==> config.mk <==
export PLATFORM = asap7
export DESIGN_NAME = pla_out_toggle_monitor
export DESIGN_NICKNAME = d
export VERILOG_FILES = /design/src/rtl/pla_out_toggle_monitor.sv
export SDC_FILE = /design/constraint.sdc
export NUM_CORES = 1
export LEC_CHECK = 0
export BUFFER_PORTS_ARGS = -buffer_cell BUFx2_ASAP7_75t_R
export CAP_MARGIN = 20
export CORE_ASPECT_RATIO = 0.8
export CORE_MARGIN = 0.5
export CORE_UTILIZATION = 56
export CORNER = WC
export CTS_BUF_LIST = BUFx2_ASAP7_75t_R BUFx4_ASAP7_75t_R BUFx8_ASAP7_75t_R
export CTS_CLUSTER_SIZE = 28
export DETAILED_ROUTE_END_ITERATION = 12
export GPL_ROUTABILITY_DRIVEN = 1
export GPL_TIMING_DRIVEN = 0
export PLACE_DENSITY = 0.8
export SLEW_MARGIN = 20
export SYNTH_ARGS = -nofsm -noshare
export SYNTH_HDL_FRONTEND = slang
export SYNTH_SLANG_ARGS = --single-unit
==> constraint.sdc <==
# times in ps, capacitances in fF
create_clock -name clk -period 486 [get_ports clk]
set_clock_uncertainty 15 [all_clocks]
set_input_delay 48.6 -clock clk [delete_from_list [all_inputs] [get_ports clk]]
set_output_delay 48.6 -clock clk [all_outputs]
set_load 0.5 [all_outputs]
==> src/rtl/pla_out_toggle_monitor.sv <==
// Windowed per-bit toggle counter on the registered PLA output vector (v27.0..v27.5).
// Define PLA_TOG_HAMMING_EN to add rpt_ham, the saturating total of toggled bits per window.
module pla_out_toggle_monitor #(
    parameter int unsigned OUT_W   = 6,
    parameter int unsigned WIN_LEN = 256,
    parameter int unsigned CNT_W   = 9
) (
    input  logic                   clk,
    input  logic                   rst_n,
    input  logic                   in_valid,
    input  logic [OUT_W-1:0]       in_data,
    output logic                   in_ready,
    output logic                   rpt_valid,
    input  logic                   rpt_ready,
    output logic [OUT_W*CNT_W-1:0] rpt_cnt,
    output logic [7:0]             rpt_win_id
`ifdef PLA_TOG_HAMMING_EN
    ,
    output logic [CNT_W+2:0]       rpt_ham
`endif
);

    localparam int unsigned SMP_W = $clog2(WIN_LEN + 1);

    typedef enum logic [1:0] {
        S_PRIME  = 2'd0,
        S_ACCUM  = 2'd1,
        S_REPORT = 2'd2
    } state_t;

    state_t                 state_q, state_d;
    logic [OUT_W-1:0]       prev_q;
    logic [OUT_W-1:0]       tog;
    logic [SMP_W-1:0]       smp_q;
    logic [CNT_W-1:0]       cnt_q  [OUT_W];
    logic [CNT_W-1:0]       cnt_nx [OUT_W];
    logic [OUT_W*CNT_W-1:0] cnt_flat_nx;
    logic                   take;
    logic                   last_smp;
    logic                   prime_ld;
    logic                   acc_en;
    logic                   win_close;
    logic                   rpt_ack;

    // Ready is withheld while a report is pending and while reset is asserted.
    assign in_ready = rst_n & (state_q != S_REPORT);
    assign take     = in_valid & in_ready;
    assign last_smp = (smp_q == SMP_W'(WIN_LEN - 1));
    assign tog      = in_data ^ prev_q;

    always_ff @(posedge clk or negedge rst_n) begin
        if (!rst_n) begin
            state_q <= S_PRIME;
        end else begin
            state_q <= state_d;
        end
    end

    always_comb begin
        state_d   = state_q;
        prime_ld  = 1'b0;
        acc_en    = 1'b0;
        win_close = 1'b0;
        rpt_ack   = 1'b0;
        case (state_q)
            S_PRIME: begin
                if (take) begin
                    prime_ld = 1'b1;
                    state_d  = S_ACCUM;
                end
            end
            S_ACCUM: begin
                if (take) begin
                    acc_en = 1'b1;
                    if (last_smp) begin
                        win_close = 1'b1;
                        state_d   = S_REPORT;
                    end
                end
            end
            S_REPORT: begin
                if (rpt_valid && rpt_ready) begin
                    rpt_ack = 1'b1;
                    state_d = S_ACCUM;
                end
            end
            default: state_d = S_PRIME;
        endcase
    end

    // Saturating per-bit increment; the flat copy feeds the report register directly.
    always_comb begin
        cnt_nx      = cnt_q;
        cnt_flat_nx = '0;
        for (int i = 0; i < int'(OUT_W); i++) begin
            if (tog[i] && (cnt_q[i] != {CNT_W{1'b1}})) begin
                cnt_nx[i] = cnt_q[i] + CNT_W'(1);
            end
            cnt_flat_nx[i*CNT_W +: CNT_W] = cnt_nx[i];
        end
    end

    always_ff @(posedge clk or negedge rst_n) begin
        if (!rst_n) begin
            prev_q     <= '0;
            smp_q      <= '0;
            rpt_valid  <= 1'b0;
            rpt_cnt    <= '0;
            rpt_win_id <= '0;
            for (int i = 0; i < int'(OUT_W); i++) begin
                cnt_q[i] <= '0;
            end
        end else begin
            if (prime_ld) begin
                prev_q <= in_data;
            end
            if (acc_en) begin
                prev_q <= in_data;
                smp_q  <= smp_q + SMP_W'(1);
                for (int i = 0; i < int'(OUT_W); i++) begin
                    cnt_q[i] <= cnt_nx[i];
                end
            end
            if (win_close) begin
                rpt_valid <= 1'b1;
                rpt_cnt   <= cnt_flat_nx;
            end
            // prev_q survives the report so boundary toggles land in the next window.
            if (rpt_ack) begin
                rpt_valid  <= 1'b0;
                smp_q      <= '0;
                rpt_win_id <= rpt_win_id + 8'd1;
                for (int i = 0; i < int'(OUT_W); i++) begin
                    cnt_q[i] <= '0;
                end
            end
        end
    end

`ifdef PLA_TOG_HAMMING_EN
    localparam int unsigned HAM_W  = CNT_W + 3;
    localparam int unsigned HSUM_W = HAM_W + 1;
    localparam int unsigned POP_W  = $clog2(OUT_W + 1);

    logic [HAM_W-1:0]  ham_q;
    logic [HAM_W-1:0]  ham_nx;
    logic [HSUM_W-1:0] ham_sum;
    logic [POP_W-1:0]  pop;

    // Popcount of this sample's toggles added into a saturating window total.
    always_comb begin
        pop = '0;
        for (int i = 0; i < int'(OUT_W); i++) begin
            pop = pop + POP_W'(tog[i]);
        end
        ham_sum = {1'b0, ham_q} + HSUM_W'(pop);
        ham_nx  = ham_sum[HAM_W] ? {HAM_W{1'b1}} : ham_sum[HAM_W-1:0];
    end

    always_ff @(posedge clk or negedge rst_n) begin
        if (!rst_n) begin
            ham_q   <= '0;
            rpt_ham <= '0;
        end else begin
            if (acc_en) begin
                ham_q <= ham_nx;
            end
            if (win_close) begin
                rpt_ham <= ham_nx;
            end
            if (rpt_ack) begin
                ham_q <= '0;
            end
        end
    end
`endif

endmodule
==> asap7_excerpts/config.mk <==
# Excerpt of asap7/config.mk
# The design's config.mk overrides what is set with ?=.
export DONT_USE_CELLS          = *x1p*_ASAP7* *xp*_ASAP7*
export DONT_USE_CELLS          += SDF* ICG*
export IO_PLACER_H             ?= M4
export IO_PLACER_V             ?= M5
export PLACE_DENSITY ?= 0.60
export MIN_ROUTING_LAYER       ?= M2
export MIN_CLK_ROUTING_LAYER   ?= M4
export MAX_ROUTING_LAYER       ?= M7
==> asap7_excerpts/tech.lef <==
# Excerpt of asap7/lef/asap7_tech_1x_201209.lef
LAYER M2
  TYPE ROUTING ;
  DIRECTION HORIZONTAL ;
  WIDTH 0.018 ;
  PITCH 0.045 0.036 ;
END M2
LAYER M3
  TYPE ROUTING ;
  DIRECTION VERTICAL ;
  PITCH 0.036 ;
  WIDTH 0.018 ;
END M3
LAYER M4
  TYPE ROUTING ;
  DIRECTION HORIZONTAL ;
  PITCH 0.048 ;
  WIDTH 0.024 ;
END M4
LAYER M5
  TYPE ROUTING ;
  DIRECTION VERTICAL ;
  PITCH 0.048 ;
  WIDTH 0.024 ;
END M5
LAYER M6
  TYPE ROUTING ;
  DIRECTION HORIZONTAL ;
  PITCH 0.064 ;
  WIDTH 0.032 ;
END M6
LAYER M7
  TYPE ROUTING ;
  DIRECTION VERTICAL ;
  PITCH 0.064 ;
  WIDTH 0.032 ;
  TYPE ROUTING ;
  DIRECTION VERTICAL ;
END M7
# Excerpt of asap7/lef/asap7sc7p5t_28_R_1x_220121a.lef
SITE asap7sc7p5t
  CLASS CORE ;
  SIZE 0.054 BY 0.270 ;
END asap7sc7p5t
==> asap7_excerpts/setRC.tcl <==
# Excerpt of asap7/setRC.tcl
# kohm/um and fF/um, for estimates until the routed wires are extracted.
set_layer_rc -layer M2 -resistance 4.62311E-02 -capacitance 1.84542E-01
set_layer_rc -layer M3 -resistance 3.63251E-02 -capacitance 1.53955E-01
set_layer_rc -layer M4 -resistance 2.03083E-02 -capacitance 1.89434E-01
set_layer_rc -layer M5 -resistance 1.93005E-02 -capacitance 1.71593E-01
set_layer_rc -layer M6 -resistance 1.18619E-02 -capacitance 1.76146E-01
set_layer_rc -layer M7 -resistance 1.25311E-02 -capacitance 1.47030E-01
set_wire_rc -signal -resistance 3.23151E-02 -capacitance 1.73323E-01
set_wire_rc -clock -resistance 5.13971E-02 -capacitance 1.44549E-01
==> asap7_excerpts/cells.lib <==
/* Excerpt of the cell library that the flow read, with its values unchanged. It holds, for a
   selection of cell families, the type with the most total area after synthesis of the first run.
   Some cells of the worst setup path after synthesis of the first run are included. Delay tables
   are given for some arcs of that path, cut to the rows and columns near its slews and loads. Of an
   arc's conditions, only those that set its delay on the path are kept. All files have the units
   and conditions of the first. Everything else is left out. */
/* asap7/lib/NLDM/asap7sc7p5t_AO_RVT_SS_nldm_211120.lib.gz */
library (asap7sc7p5t_AO_RVT_SS_nldm_211120) {
  delay_model : table_lookup;
  capacitive_load_unit (1,ff);
  leakage_power_unit : "1pW";
  time_unit : "1ps";
  voltage_unit : "1V";
  nom_temperature : 100;
  nom_voltage : 0.63;
  operating_conditions (PVT_0P63V_100C) {
    process : 1;
    temperature : 100;
    voltage : 0.63;
  }
  lu_table_template (delay_template_7x7_x1) {
    variable_1 : input_net_transition;
    variable_2 : total_output_net_capacitance;
  }
  cell (AO21x1_ASAP7_75t_R) {
    area : 0.08748;
    leakage_power () {
      value : 1595.57;
    }
    pin (Y) {
      direction : output;
      function : "(A1 * A2) + (B)";
      timing () {
        related_pin : "B";
        timing_sense : positive_unate;
        timing_type : combinational;
        when : "(!A1 * A2)";
        cell_fall (delay_template_7x7_x1) {
          index_1 ("20, 40");
          index_2 ("0.72, 1.44");
          values ( \
            "34.9007, 39.5338", \
            "39.6074, 44.2429" \
          );
        }
      }
    }
    pin (A1) {
      direction : input;
      capacitance : 0.514506;
    }
    pin (A2) {
      direction : input;
      capacitance : 0.528252;
    }
    pin (B) {
      direction : input;
      capacitance : 0.529141;
    }
  }
}
/* asap7/lib/NLDM/asap7sc7p5t_INVBUF_RVT_SS_nldm_220122.lib.gz */
library (asap7sc7p5t_INVBUF_RVT_SS_nldm_211120) {
  lu_table_template (delay_template_7x7_x1) {
    variable_1 : input_net_transition;
    variable_2 : total_output_net_capacitance;
  }
  cell (BUFx6f_ASAP7_75t_R) {
    area : 0.1458;
    pin (Y) {
      direction : output;
      function : "A";
      timing () {
        related_pin : "A";
        timing_sense : positive_unate;
        timing_type : combinational;
        cell_fall (delay_template_7x7_x1) {
          index_1 ("10, 20, 40, 80");
          index_2 ("5.76, 11.52");
          values ( \
            "28.6431, 34.2268", \
            "32.1925, 37.8381", \
            "39.0962, 44.7122", \
            "49.4843, 55.4354" \
          );
        }
      }
    }
    pin (A) {
      direction : input;
      capacitance : 1.11924;
    }
  }
  cell (INVx1_ASAP7_75t_R) {
    area : 0.04374;
    leakage_power () {
      value : 707.158;
    }
    pin (Y) {
      direction : output;
      function : "!A";
    }
    pin (A) {
      direction : input;
      capacitance : 0.578766;
    }
  }
}
/* asap7/lib/NLDM/asap7sc7p5t_OA_RVT_SS_nldm_211120.lib.gz */
library (asap7sc7p5t_OA_RVT_SS_nldm_211120) {
  lu_table_template (delay_template_7x7_x1) {
    variable_1 : input_net_transition;
    variable_2 : total_output_net_capacitance;
  }
  cell (OAI22x1_ASAP7_75t_R) {
    area : 0.1458;
    pin (Y) {
      direction : output;
      function : "(!A1 * !A2) + (!B1 * !B2)";
      timing () {
        related_pin : "B2";
        timing_sense : negative_unate;
        timing_type : combinational;
        when : "(A1 * A2 * !B1)";
        cell_rise (delay_template_7x7_x1) {
          index_1 ("5, 10, 20");
          index_2 ("0.72, 1.44, 2.88");
          values ( \
            "17.6772, 22.3749, 31.5162", \
            "18.9897, 23.6786, 32.9529", \
            "21.9911, 26.6105, 35.9896" \
          );
        }
      }
    }
    pin (A1) {
      direction : input;
      capacitance : 0.986373;
    }
    pin (A2) {
      direction : input;
      capacitance : 1.12479;
    }
    pin (B1) {
      direction : input;
      capacitance : 0.900174;
    }
    pin (B2) {
      direction : input;
      capacitance : 1.03847;
    }
  }
}
/* asap7/lib/NLDM/asap7sc7p5t_SEQ_RVT_SS_nldm_220123.lib */
library (asap7sc7p5t_SEQ_RVT_SS_nldm_220123) {
  lu_table_template (delay_template_7x7) {
    variable_1 : input_net_transition;
    variable_2 : total_output_net_capacitance;
  }
  cell (DFFASRHQNx1_ASAP7_75t_R) {
    area : 0.37908;
    leakage_power () {
      value : 4004.39;
    }
    pin (QN) {
      direction : output;
      function : "IQN";
      timing () {
        related_pin : "CLK";
        timing_sense : non_unate;
        timing_type : rising_edge;
        cell_fall (delay_template_7x7) {
          index_1 ("5, 10");
          index_2 ("1.44, 2.88, 5.76");
          values ( \
            "89.6984, 103.894, 124.444", \
            "91.5516, 105.75, 126.286" \
          );
        }
      }
    }
    pin (CLK) {
      direction : input;
      capacitance : 0.433982;
    }
    pin (D) {
      direction : input;
      capacitance : 0.527811;
    }
    pin (RESETN) {
      direction : input;
      capacitance : 0.704025;
    }
    pin (SETN) {
      direction : input;
      capacitance : 1.02641;
    }
    ff (IQN,IQNN) {
      clear : "!SETN";
      clocked_on : "CLK";
      next_state : "!D";
      preset : "!RESETN";
    }
  }
}
/* asap7/lib/NLDM/asap7sc7p5t_SIMPLE_RVT_SS_nldm_211120.lib.gz */
library (asap7sc7p5t_SIMPLE_RVT_SS_nldm_211120) {
  lu_table_template (delay_template_7x7_x1) {
    variable_1 : input_net_transition;
    variable_2 : total_output_net_capacitance;
  }
  cell (OR4x1_ASAP7_75t_R) {
    area : 0.10206;
    pin (Y) {
      direction : output;
      function : "(A) + (B) + (C) + (D)";
      timing () {
        related_pin : "D";
        timing_sense : positive_unate;
        timing_type : combinational;
        cell_fall (delay_template_7x7_x1) {
          index_1 ("40, 80, 160");
          index_2 ("0.72, 1.44");
          values ( \
            "62.8918, 69.2171", \
            "68.3739, 74.7798", \
            "75.2236, 81.9544" \
          );
        }
      }
    }
    pin (A) {
      direction : input;
      capacitance : 0.553988;
    }
    pin (B) {
      direction : input;
      capacitance : 0.50988;
    }
    pin (C) {
      direction : input;
      capacitance : 0.505853;
    }
    pin (D) {
      direction : input;
      capacitance : 0.524946;
    }
  }
  cell (OR4x2_ASAP7_75t_R) {
    area : 0.11664;
    pin (Y) {
      direction : output;
      function : "(A) + (B) + (C) + (D)";
      timing () {
        related_pin : "D";
        timing_sense : positive_unate;
        timing_type : combinational;
        cell_fall (delay_template_7x7_x1) {
          index_1 ("10, 20, 40, 80");
          index_2 ("1.44, 2.88, 5.76, 11.52");
          values ( \
            "71.624, 78.9648, 90.3774, 108.695", \
            "73.4772, 80.8113, 92.2387, 110.545", \
            "76.6052, 83.9316, 95.3649, 113.635", \
            "82.3761, 89.707, 101.082, 119.359" \
          );
        }
      }
    }
    pin (A) {
      direction : input;
      capacitance : 0.552405;
    }
    pin (B) {
      direction : input;
      capacitance : 0.507768;
    }
    pin (C) {
      direction : input;
      capacitance : 0.505396;
    }
    pin (D) {
      direction : input;
      capacitance : 0.523285;
    }
  }
  cell (XNOR2x2_ASAP7_75t_R) {
    area : 0.16038;
    leakage_power () {
      value : 3279.96;
    }
    pin (Y) {
      direction : output;
      function : "(A * B) + (!A * !B)";
    }
    pin (A) {
      direction : input;
      capacitance : 0.902191;
    }
    pin (B) {
      direction : input;
      capacitance : 0.858791;
    }
  }
}
Use of the excerpt's cells after synthesis of the first run
- cells by type (library cell ; number ; total area (um2)):
    DFFASRHQNx1 ; 134 ; 50.797
    AO21x1 ; 85 ; 7.436
    XNOR2x2 ; 31 ; 4.972
    INVx1 ; 100 ; 4.374
    OR4x1 ; 19 ; 1.939
    OAI22x1 ; 8 ; 1.166
    OR4x2 ; 4 ; 0.467
    BUFx6f ; 1 ; 0.146
    other types (27) ; 353 ; 36.100
    all cells ; 735 ; 107.396

Slew, load and delay along the worst setup path after synthesis of the first run
No wires, ideal clock.
- path kind: register to register
- launch clock arrival: 0.0 ps
- arc by arc (library cell ; arc ; edge in and out ; slew at the input (ps) ; output load (fF) ; arc delay (ps)):
    DFFASRHQNx1 ; CLK->QN ; rise->fall ; 0.0 ; 4.11 ; 110.8
    OR4x2 ; A->Y ; fall->fall ; 71.6 ; 2.23 ; 83.5
    OR4x2 ; D->Y ; fall->fall ; 32.7 ; 4.34 ; 88.6
    OR4x1 ; D->Y ; fall->fall ; 43.8 ; 1.12 ; 66.9
    BUFx6f ; A->Y ; fall->fall ; 27.4 ; 11.08 ; 40.0
    AO21x1 ; B->Y ; fall->fall ; 25.9 ; 1.03 ; 38.3
    OAI22x1 ; B2->Y ; fall->rise ; 18.3 ; 0.53 ; 20.2
- data arrival time: 448.3 ps
- data required time: 431.9 ps
- setup slack: -16.3 ps

==> metrics.txt, run 1 <==
P&R area growth vs syn=21.4%; largest net degree at the start of global routing=56; Pleak=1410 nW; YS warnings=1; R2R depth=5; num ports=74; Post-Syn Area=107 um^2; Initial Util=57.4%; min-delay src=in_data[4]; gr usage total=12.6%; clock sinks=134; DR vias=7,992; H-tree depth=4; Die H=13.4 um; Hold WS=5.72 ps; vias per cell=7.24; DP Wirelength=1550 um; DR WL M3=1090 um; CP Capture Type=register; Port Buffers=73; Clk pin slew, worst setup/hold paths=24 ps; ys async rst share=100%; HP Class=in2reg; reg2reg end=rpt_win_id[7]; cts bufs inserted=17; CP Launch Point=state_q[1]; fmax=2080 MHz; Syn Inst Count=735; Worst Tran Pin Value=119 ps; share of layout cells above drive strength 1=31.1%; Congestion Overflow GR=0; Setup crit start kind=register; Max Fanout on Critical Path=5; Yosys cell types=35; first-pass GRT wire length=3480 um; Hold Path Sink=prev_q[4]; die area=221 um^2; CTS root buf=BUFx4; Final Hold Vio Count=0; Cells on Worst Hold Path=4; ys flop type=DFFASRHQNx1; Pwr per Cell Area=5440 mW/mm^2; GPL Wtd Cong=0.554; r2r setup slk=6 ps; outcome=finished, final reports clean; Slew headroom=62.8%; FP Rows=45; RSZ-0062 raised after global routing=true; Iteration-0 DRC Markers=263; core area=187 um^2; Max IR drop VDD=3.02 mV; Routed Antenna Nets=0; Data required, critical path=555 ps; sequential share of the synthesized area=47.3%; Residual DRC=0; Setup CP Type=reg2reg; Layout Nets=1,011; Max Root-Sink Buffers=2; max_cap viols=0; crit share post-route=98.7%; worst reg2reg startpoint=state_q[1]; post-DR wirelength/cell=2.02 um; number of global-route vias before repair=6,802; Critical Path AT=549 ps; max-slew violations=0; M2 WL=791 um; CTS tree=done; setup TNS=0 ps; ant diodes=0; Yosys reg bits=134; Clock Latency Late Sink=117 ps; die width=16.5 um; M4 Wirelength=316 um; detailed-router iteration count before antenna repair=4; fin crit period=480 ps; Detailed Route WL=2230 um; final core utilization=69.7%; Final Setup Violations=0; synthesized area per cell=0.146 um^2
==> sequential cells by signal, indices dropped and copies added (netlist names) <==
name	cells
cnt_q	54
prev_q	6
rpt_cnt	54
rpt_valid	1
rpt_win_id	8
smp_q	9
state_q	2
==> through the flow <==
stage                     total power [mW]  cells  setup WS, ps  area, um^2
after global placement               0.477   1031          -491         121
after floorplan                      0.442    868         -12.9         113
final                                0.709   1104          6.36         130
after CTS                            0.701   1093         0.522         129
after global routing                 0.729   1104         -3.55         130
after detailed placement             0.480   1033          -121         122
==> cell usage after synthesis (16+ instances only) <==
master	instances	area, um^2
NOR2x1	28	2.45
OR3x1	26	2.27
OAI21x1	35	4.08
BUFx2	37	2.70
INVx1	100	4.37
NAND2x1	27	2.36
AO21x1	85	7.44
OR2x2	16	1.40
AOI22x1	20	2.92
DFFASRHQNx1	134	50.8
OA21x2	23	2.35
AND3x1	33	2.89
AND2x2	20	1.75
XNOR2x2	31	4.97
OR4x1	19	1.94
==> layer usage <==
metal | global-route usage [%] | vias to the layer above | part of all wire, %
M1 | - | 2894 | -
M2 | 32.8 | 4393 | 35
M3 | 23.9 | 643 | 49
M4 | 2.95 | 62 | 14
M5 | 2.67 | 0 | 1.8
M6 | 0 | 0 | 0
M7 | 0 | - | 0
==> area by class of cell <==
cell class / instances / area [um^2]
repair buffers: 114 / 9.20
flip-flops and latches: 134 / 50.8
clock inverters: 8 / 0.569
inverters: 100 / 4.40
plain buffers: 49 / 4.40
well taps: 90 / 2.62
clock buffers: 24 / 3.82
tie cells: 134 / 5.86
multi-input cells: 451 / 48.7
fillers: 987 / 56.6
==> power breakdown <==
part	internal (mW)	leakage [nW]	switching, mW	total (mW)
combinational	0.102	1020	0.110	0.214
sequential	0.245	308	0.0336	0.279
clock	0.121	78.6	0.0953	0.216
total	0.468	1410	0.239	0.709
==> worst max-delay path by stage <==
| stage | end | slack, ps | cells after the start |
|---|---|---|---|
| global placement | rpt_cnt[38] | -491 | 7 |
| detailed placement | rpt_cnt[38] | -121 | 8 |
| global route | rpt_win_id[7] | -4 | 5 |
| CTS | rpt_cnt[38] | 0.5 | 7 |
| finish | rpt_win_id[7] | 6 | 5 |
| floorplan | rpt_cnt[0] | -13 | 6 |
==> cells in the final DEF (no fill, tap or decap), types with 5 or more instances in the layout <==
| cell type | Yosys | layout |
|---|---|---|
| OAI22x1 | 8 | 8 |
| NOR2x1 | 28 | 28 |
| BUFx4f | 0 | 5 |
| NAND2x1 | 27 | 27 |
| DFFASRHQNx1 | 134 | 134 |
| AOI21x1 | 15 | 15 |
| TIEHIx1 | 1 | 134 |
| BUFx8 | 0 | 21 |
| OAI21x1 | 35 | 35 |
| XOR2x2 | 8 | 8 |
| INVx1 | 100 | 98 |
| AND4x1 | 11 | 11 |
| BUFx3 | 10 | 16 |
| AO21x1 | 85 | 85 |
| OR5x1 | 12 | 12 |
| BUFx2 | 37 | 136 |
| OR3x1 | 26 | 26 |
| BUFx6f | 1 | 5 |
| OR4x1 | 19 | 18 |
| OA211x2 | 10 | 10 |
| NOR3x1 | 5 | 5 |
| AND2x2 | 20 | 19 |
| OA21x2 | 23 | 23 |
| AND3x1 | 33 | 32 |
| OR2x2 | 16 | 16 |
| INVx2 | 0 | 5 |
| AOI22x1 | 20 | 20 |
| OR4x2 | 4 | 5 |
| XNOR2x2 | 31 | 31 |
==> timing repair <==
item,4_1_cts,5_1_grt
hold buffers,17,2
pin swaps,3,1
hold endpoints to repair,98,2
setup buffers,11,9
endpoints found under the setup margin,86,67
==> kinds of logic (layout without fill, tap and decap cells) <==
kind of cell	after synthesis	in the layout	synth area share, %
xor+xnor	40	40	5.99
flops	134	134	47.3
other cells	1	134	0.0407
compound gates	204	204	20.6
simple gates	207	207	18.3
buf+inv	149	295	7.78
==> critical path, cell delays in order (launching register included) <==
cell	delay (ps)
DFFASRHQNx1	118
BUFx3	48
OR5x1	83
OR5x1	83
OR3x1	53
XNOR2x2	46
(Power assumes the default switching activity.)
==> run 2: changes to the inputs <==
--- a/config.mk
+++ b/config.mk
@@ -15,7 +15,6 @@
 export CTS_CLUSTER_SIZE = 28
 export DETAILED_ROUTE_END_ITERATION = 12
 export GPL_ROUTABILITY_DRIVEN = 1
-export GPL_TIMING_DRIVEN = 0
 export PLACE_DENSITY = 0.8
 export SLEW_MARGIN = 20
 export SYNTH_ARGS = -nofsm -noshare
==> run 2 against run 1 <==
Compared with the run above: design area down 0.34%; cell count up 0.36%; count of clock-buffer cells in the layout down 1; sequential share of layout area up 0.13 points; critical path type unchanged.
==> metrics.txt, run 2 (synthesized netlist as in run 1, its figures left out) <==
M3 Use GR=22.7% (was 23.9%); HP Class=in2reg (unchanged); Sw Share=33.0% (was 33.8%); Detailed Route WL=2040 um (was 2230 um); share of layout cells above drive strength 1=30.8% (was 31.1%); FP Rows=45 (unchanged); crit share post-route=98.6% (was 98.7%); Clock Latency Late Sink=115 ps (was 117 ps); cts bufs inserted=17 (unchanged); Max Root-Sink Buffers=2 (unchanged); num ports=74 (unchanged); Setup crit start kind=register (unchanged); P&R area growth vs syn=21.0% (was 21.4%); Congestion Overflow GR=0 (unchanged); grt M2 use=30.0% (was 32.8%); DR vias=7,816 (was 7,992); M4 Use GR=2.66% (was 2.95%); max_cap viols=0 (unchanged); Initial Util=57.4% (unchanged); detailed-router iteration count before antenna repair=3 (was 4); die width=16.5 um (unchanged); global route hottest layer=M2 (unchanged); Final Hold Vio Count=0 (unchanged); combinational share of power=30.9% (was 30.1%); DP Wirelength=1460 um (was 1550 um); number of global-route vias before repair=6,971 (was 6,802); Max IR drop VDD=2.64 mV (was 3.02 mV); post-DR wirelength/cell=1.84 um (was 2.02 um); final core utilization=69.5% (was 69.7%); gr usage total=11.8% (was 12.6%); Pwr per Cell Area=5350 mW/mm^2 (was 5440 mW/mm^2); Iteration-0 DRC Markers=187 (was 263); fin crit period=479 ps (was 480 ps); vias per cell=7.05 (was 7.24); Die H=13.4 um (unchanged); Worst Tran Pin Value=178 ps (was 119 ps); die area=221 um^2 (unchanged); most common cell after layout, fill and taps aside=BUFx2 (unchanged); CTS root buf=BUFx4 (unchanged); part of the power in registers=39.6% (was 39.3%); largest registers=cnt_q x54, rpt_cnt x54, smp_q x9 (unchanged); clock sinks=134 (unchanged); post-placement cell count=1,057 (was 1,033); Data required, critical path=552 ps (was 555 ps); Final Setup Violations=0 (unchanged); Setup CP Type=reg2reg (unchanged); Max Fanout on Critical Path=6 (was 5); H-tree depth=4 (unchanged); Pleak=1400 nW (was 1410 nW); Port Buffers=73 (unchanged); fmax=2090 MHz (was 2080 MHz); RSZ-0062 raised after global routing=true (unchanged); first-pass GRT wire length=3330 um (was 3480 um); Critical Path AT=545 ps (was 549 ps); core area=187 um^2 (unchanged); ant diodes=0 (unchanged); NetSw=0.229 mW (was 0.239 mW); GPL Wtd Cong=0.571 (was 0.554); largest net degree at the start of global routing=77 (was 56); Slew headroom=44.2% (was 62.8%); Clock power frac=29.5% (was 30.5%); Layout Nets=1,019 (was 1,011); Clk pin slew, worst setup/hold paths=23 ps (was 24 ps); max-slew violations=0 (unchanged); CTS tree=done (unchanged); Post-Layout Cell Count=1,108 (was 1,104); outcome=finished, final reports clean (unchanged); Routed Antenna Nets=0 (unchanged); Int Power=0.464 mW (was 0.468 mW); CP Capture Type=register (unchanged); Residual DRC=0 (unchanged); commonest non-fill, non-tap cells in the layout=BUFx2 (153), DFFASRHQNx1 (134), TIEHIx1 (134), INVx1 (100), AO21x1 (85) (was BUFx2 (136), DFFASRHQNx1 (134), TIEHIx1 (134), INVx1 (98), AO21x1 (85))
run 2: power by group through the flow:
stage / Combinational (mW) / Clock, mW / Sequential, mW
CTS: 0.212 / 0.206 / 0.275
global route: 0.226 / 0.214 / 0.278
floorplan: 0.160 / 0 / 0.282
finish: 0.215 / 0.205 / 0.275
global placement: 0.207 / 0 / 0.279
detailed placement: 0.209 / 0 / 0.279
run 2: layout make-up:
cell class	instances	area, um^2
clock inverters	5	0.306
tie cells	134	5.86
well taps	90	2.62
inverters	100	4.37
flip-flops and latches	134	50.8
multi-input cells	451	48.2
clock buffers	23	3.75
repair buffers	171	14.0
fillers	960	57.1
run 2: path summary, 6_finish.rpt:
| kind | slack (ps) | from | end | cells past startpoint |
|---|---|---|---|---|
| min reg2reg | 69 | rpt_cnt[12] | rpt_cnt[12] | 1 |
| max reg2reg | 7 | smp_q[0] | smp_q[7] | 6 |
| min in group asynchronous | 10 | rst_n | rpt_cnt[17] | 5 |
| max in group asynchronous | 252 | rst_n | cnt_q[13] | 8 |
| min | 3 | rpt_ready | state_q[0] | 5 |
| max | 7 | smp_q[0] | smp_q[7] | 6 |
run 2: layer usage:
layer  vias to the layer above  wire [um]
M7                           -          0
M6                           0          0
M5                           0         40
M4                          56        241
M3                         549        982
M2                        4305        771
M1                        2906          -
run 2: critical path, stage by stage (launching register included):
cell,delay (ps)
DFFASRHQNx1,92
OR4x2,76
OR4x2,76
BUFx6f,34
OR4x2,72
XOR2x2,52
AND2x2,28
run 2: repair_timing:
item / CTS / global route
endpoints found under the hold margin: 107 / 11
setup endpoints to repair: 4 / 5
resized for setup: 1 / 3
hold buffers: 15 / 2
setup buffers: 0 / 2
pin swaps: 0 / 1
run 2: through the flow:
stage	power, mW	area, um^2	TNS (ps)	worst slack (ps)	hold slack (ps)
floorplan	0.442	113	-140	-12.9	5.35
global placement	0.485	123	-1.32	-0.483	68.0
detailed placement	0.488	123	-14.1	-4.50	69.3
CTS	0.692	129	0	3.66	1.11
global route	0.717	130	-1.92	-1.92	0.316
finish	0.695	130	0	7.04	3.21
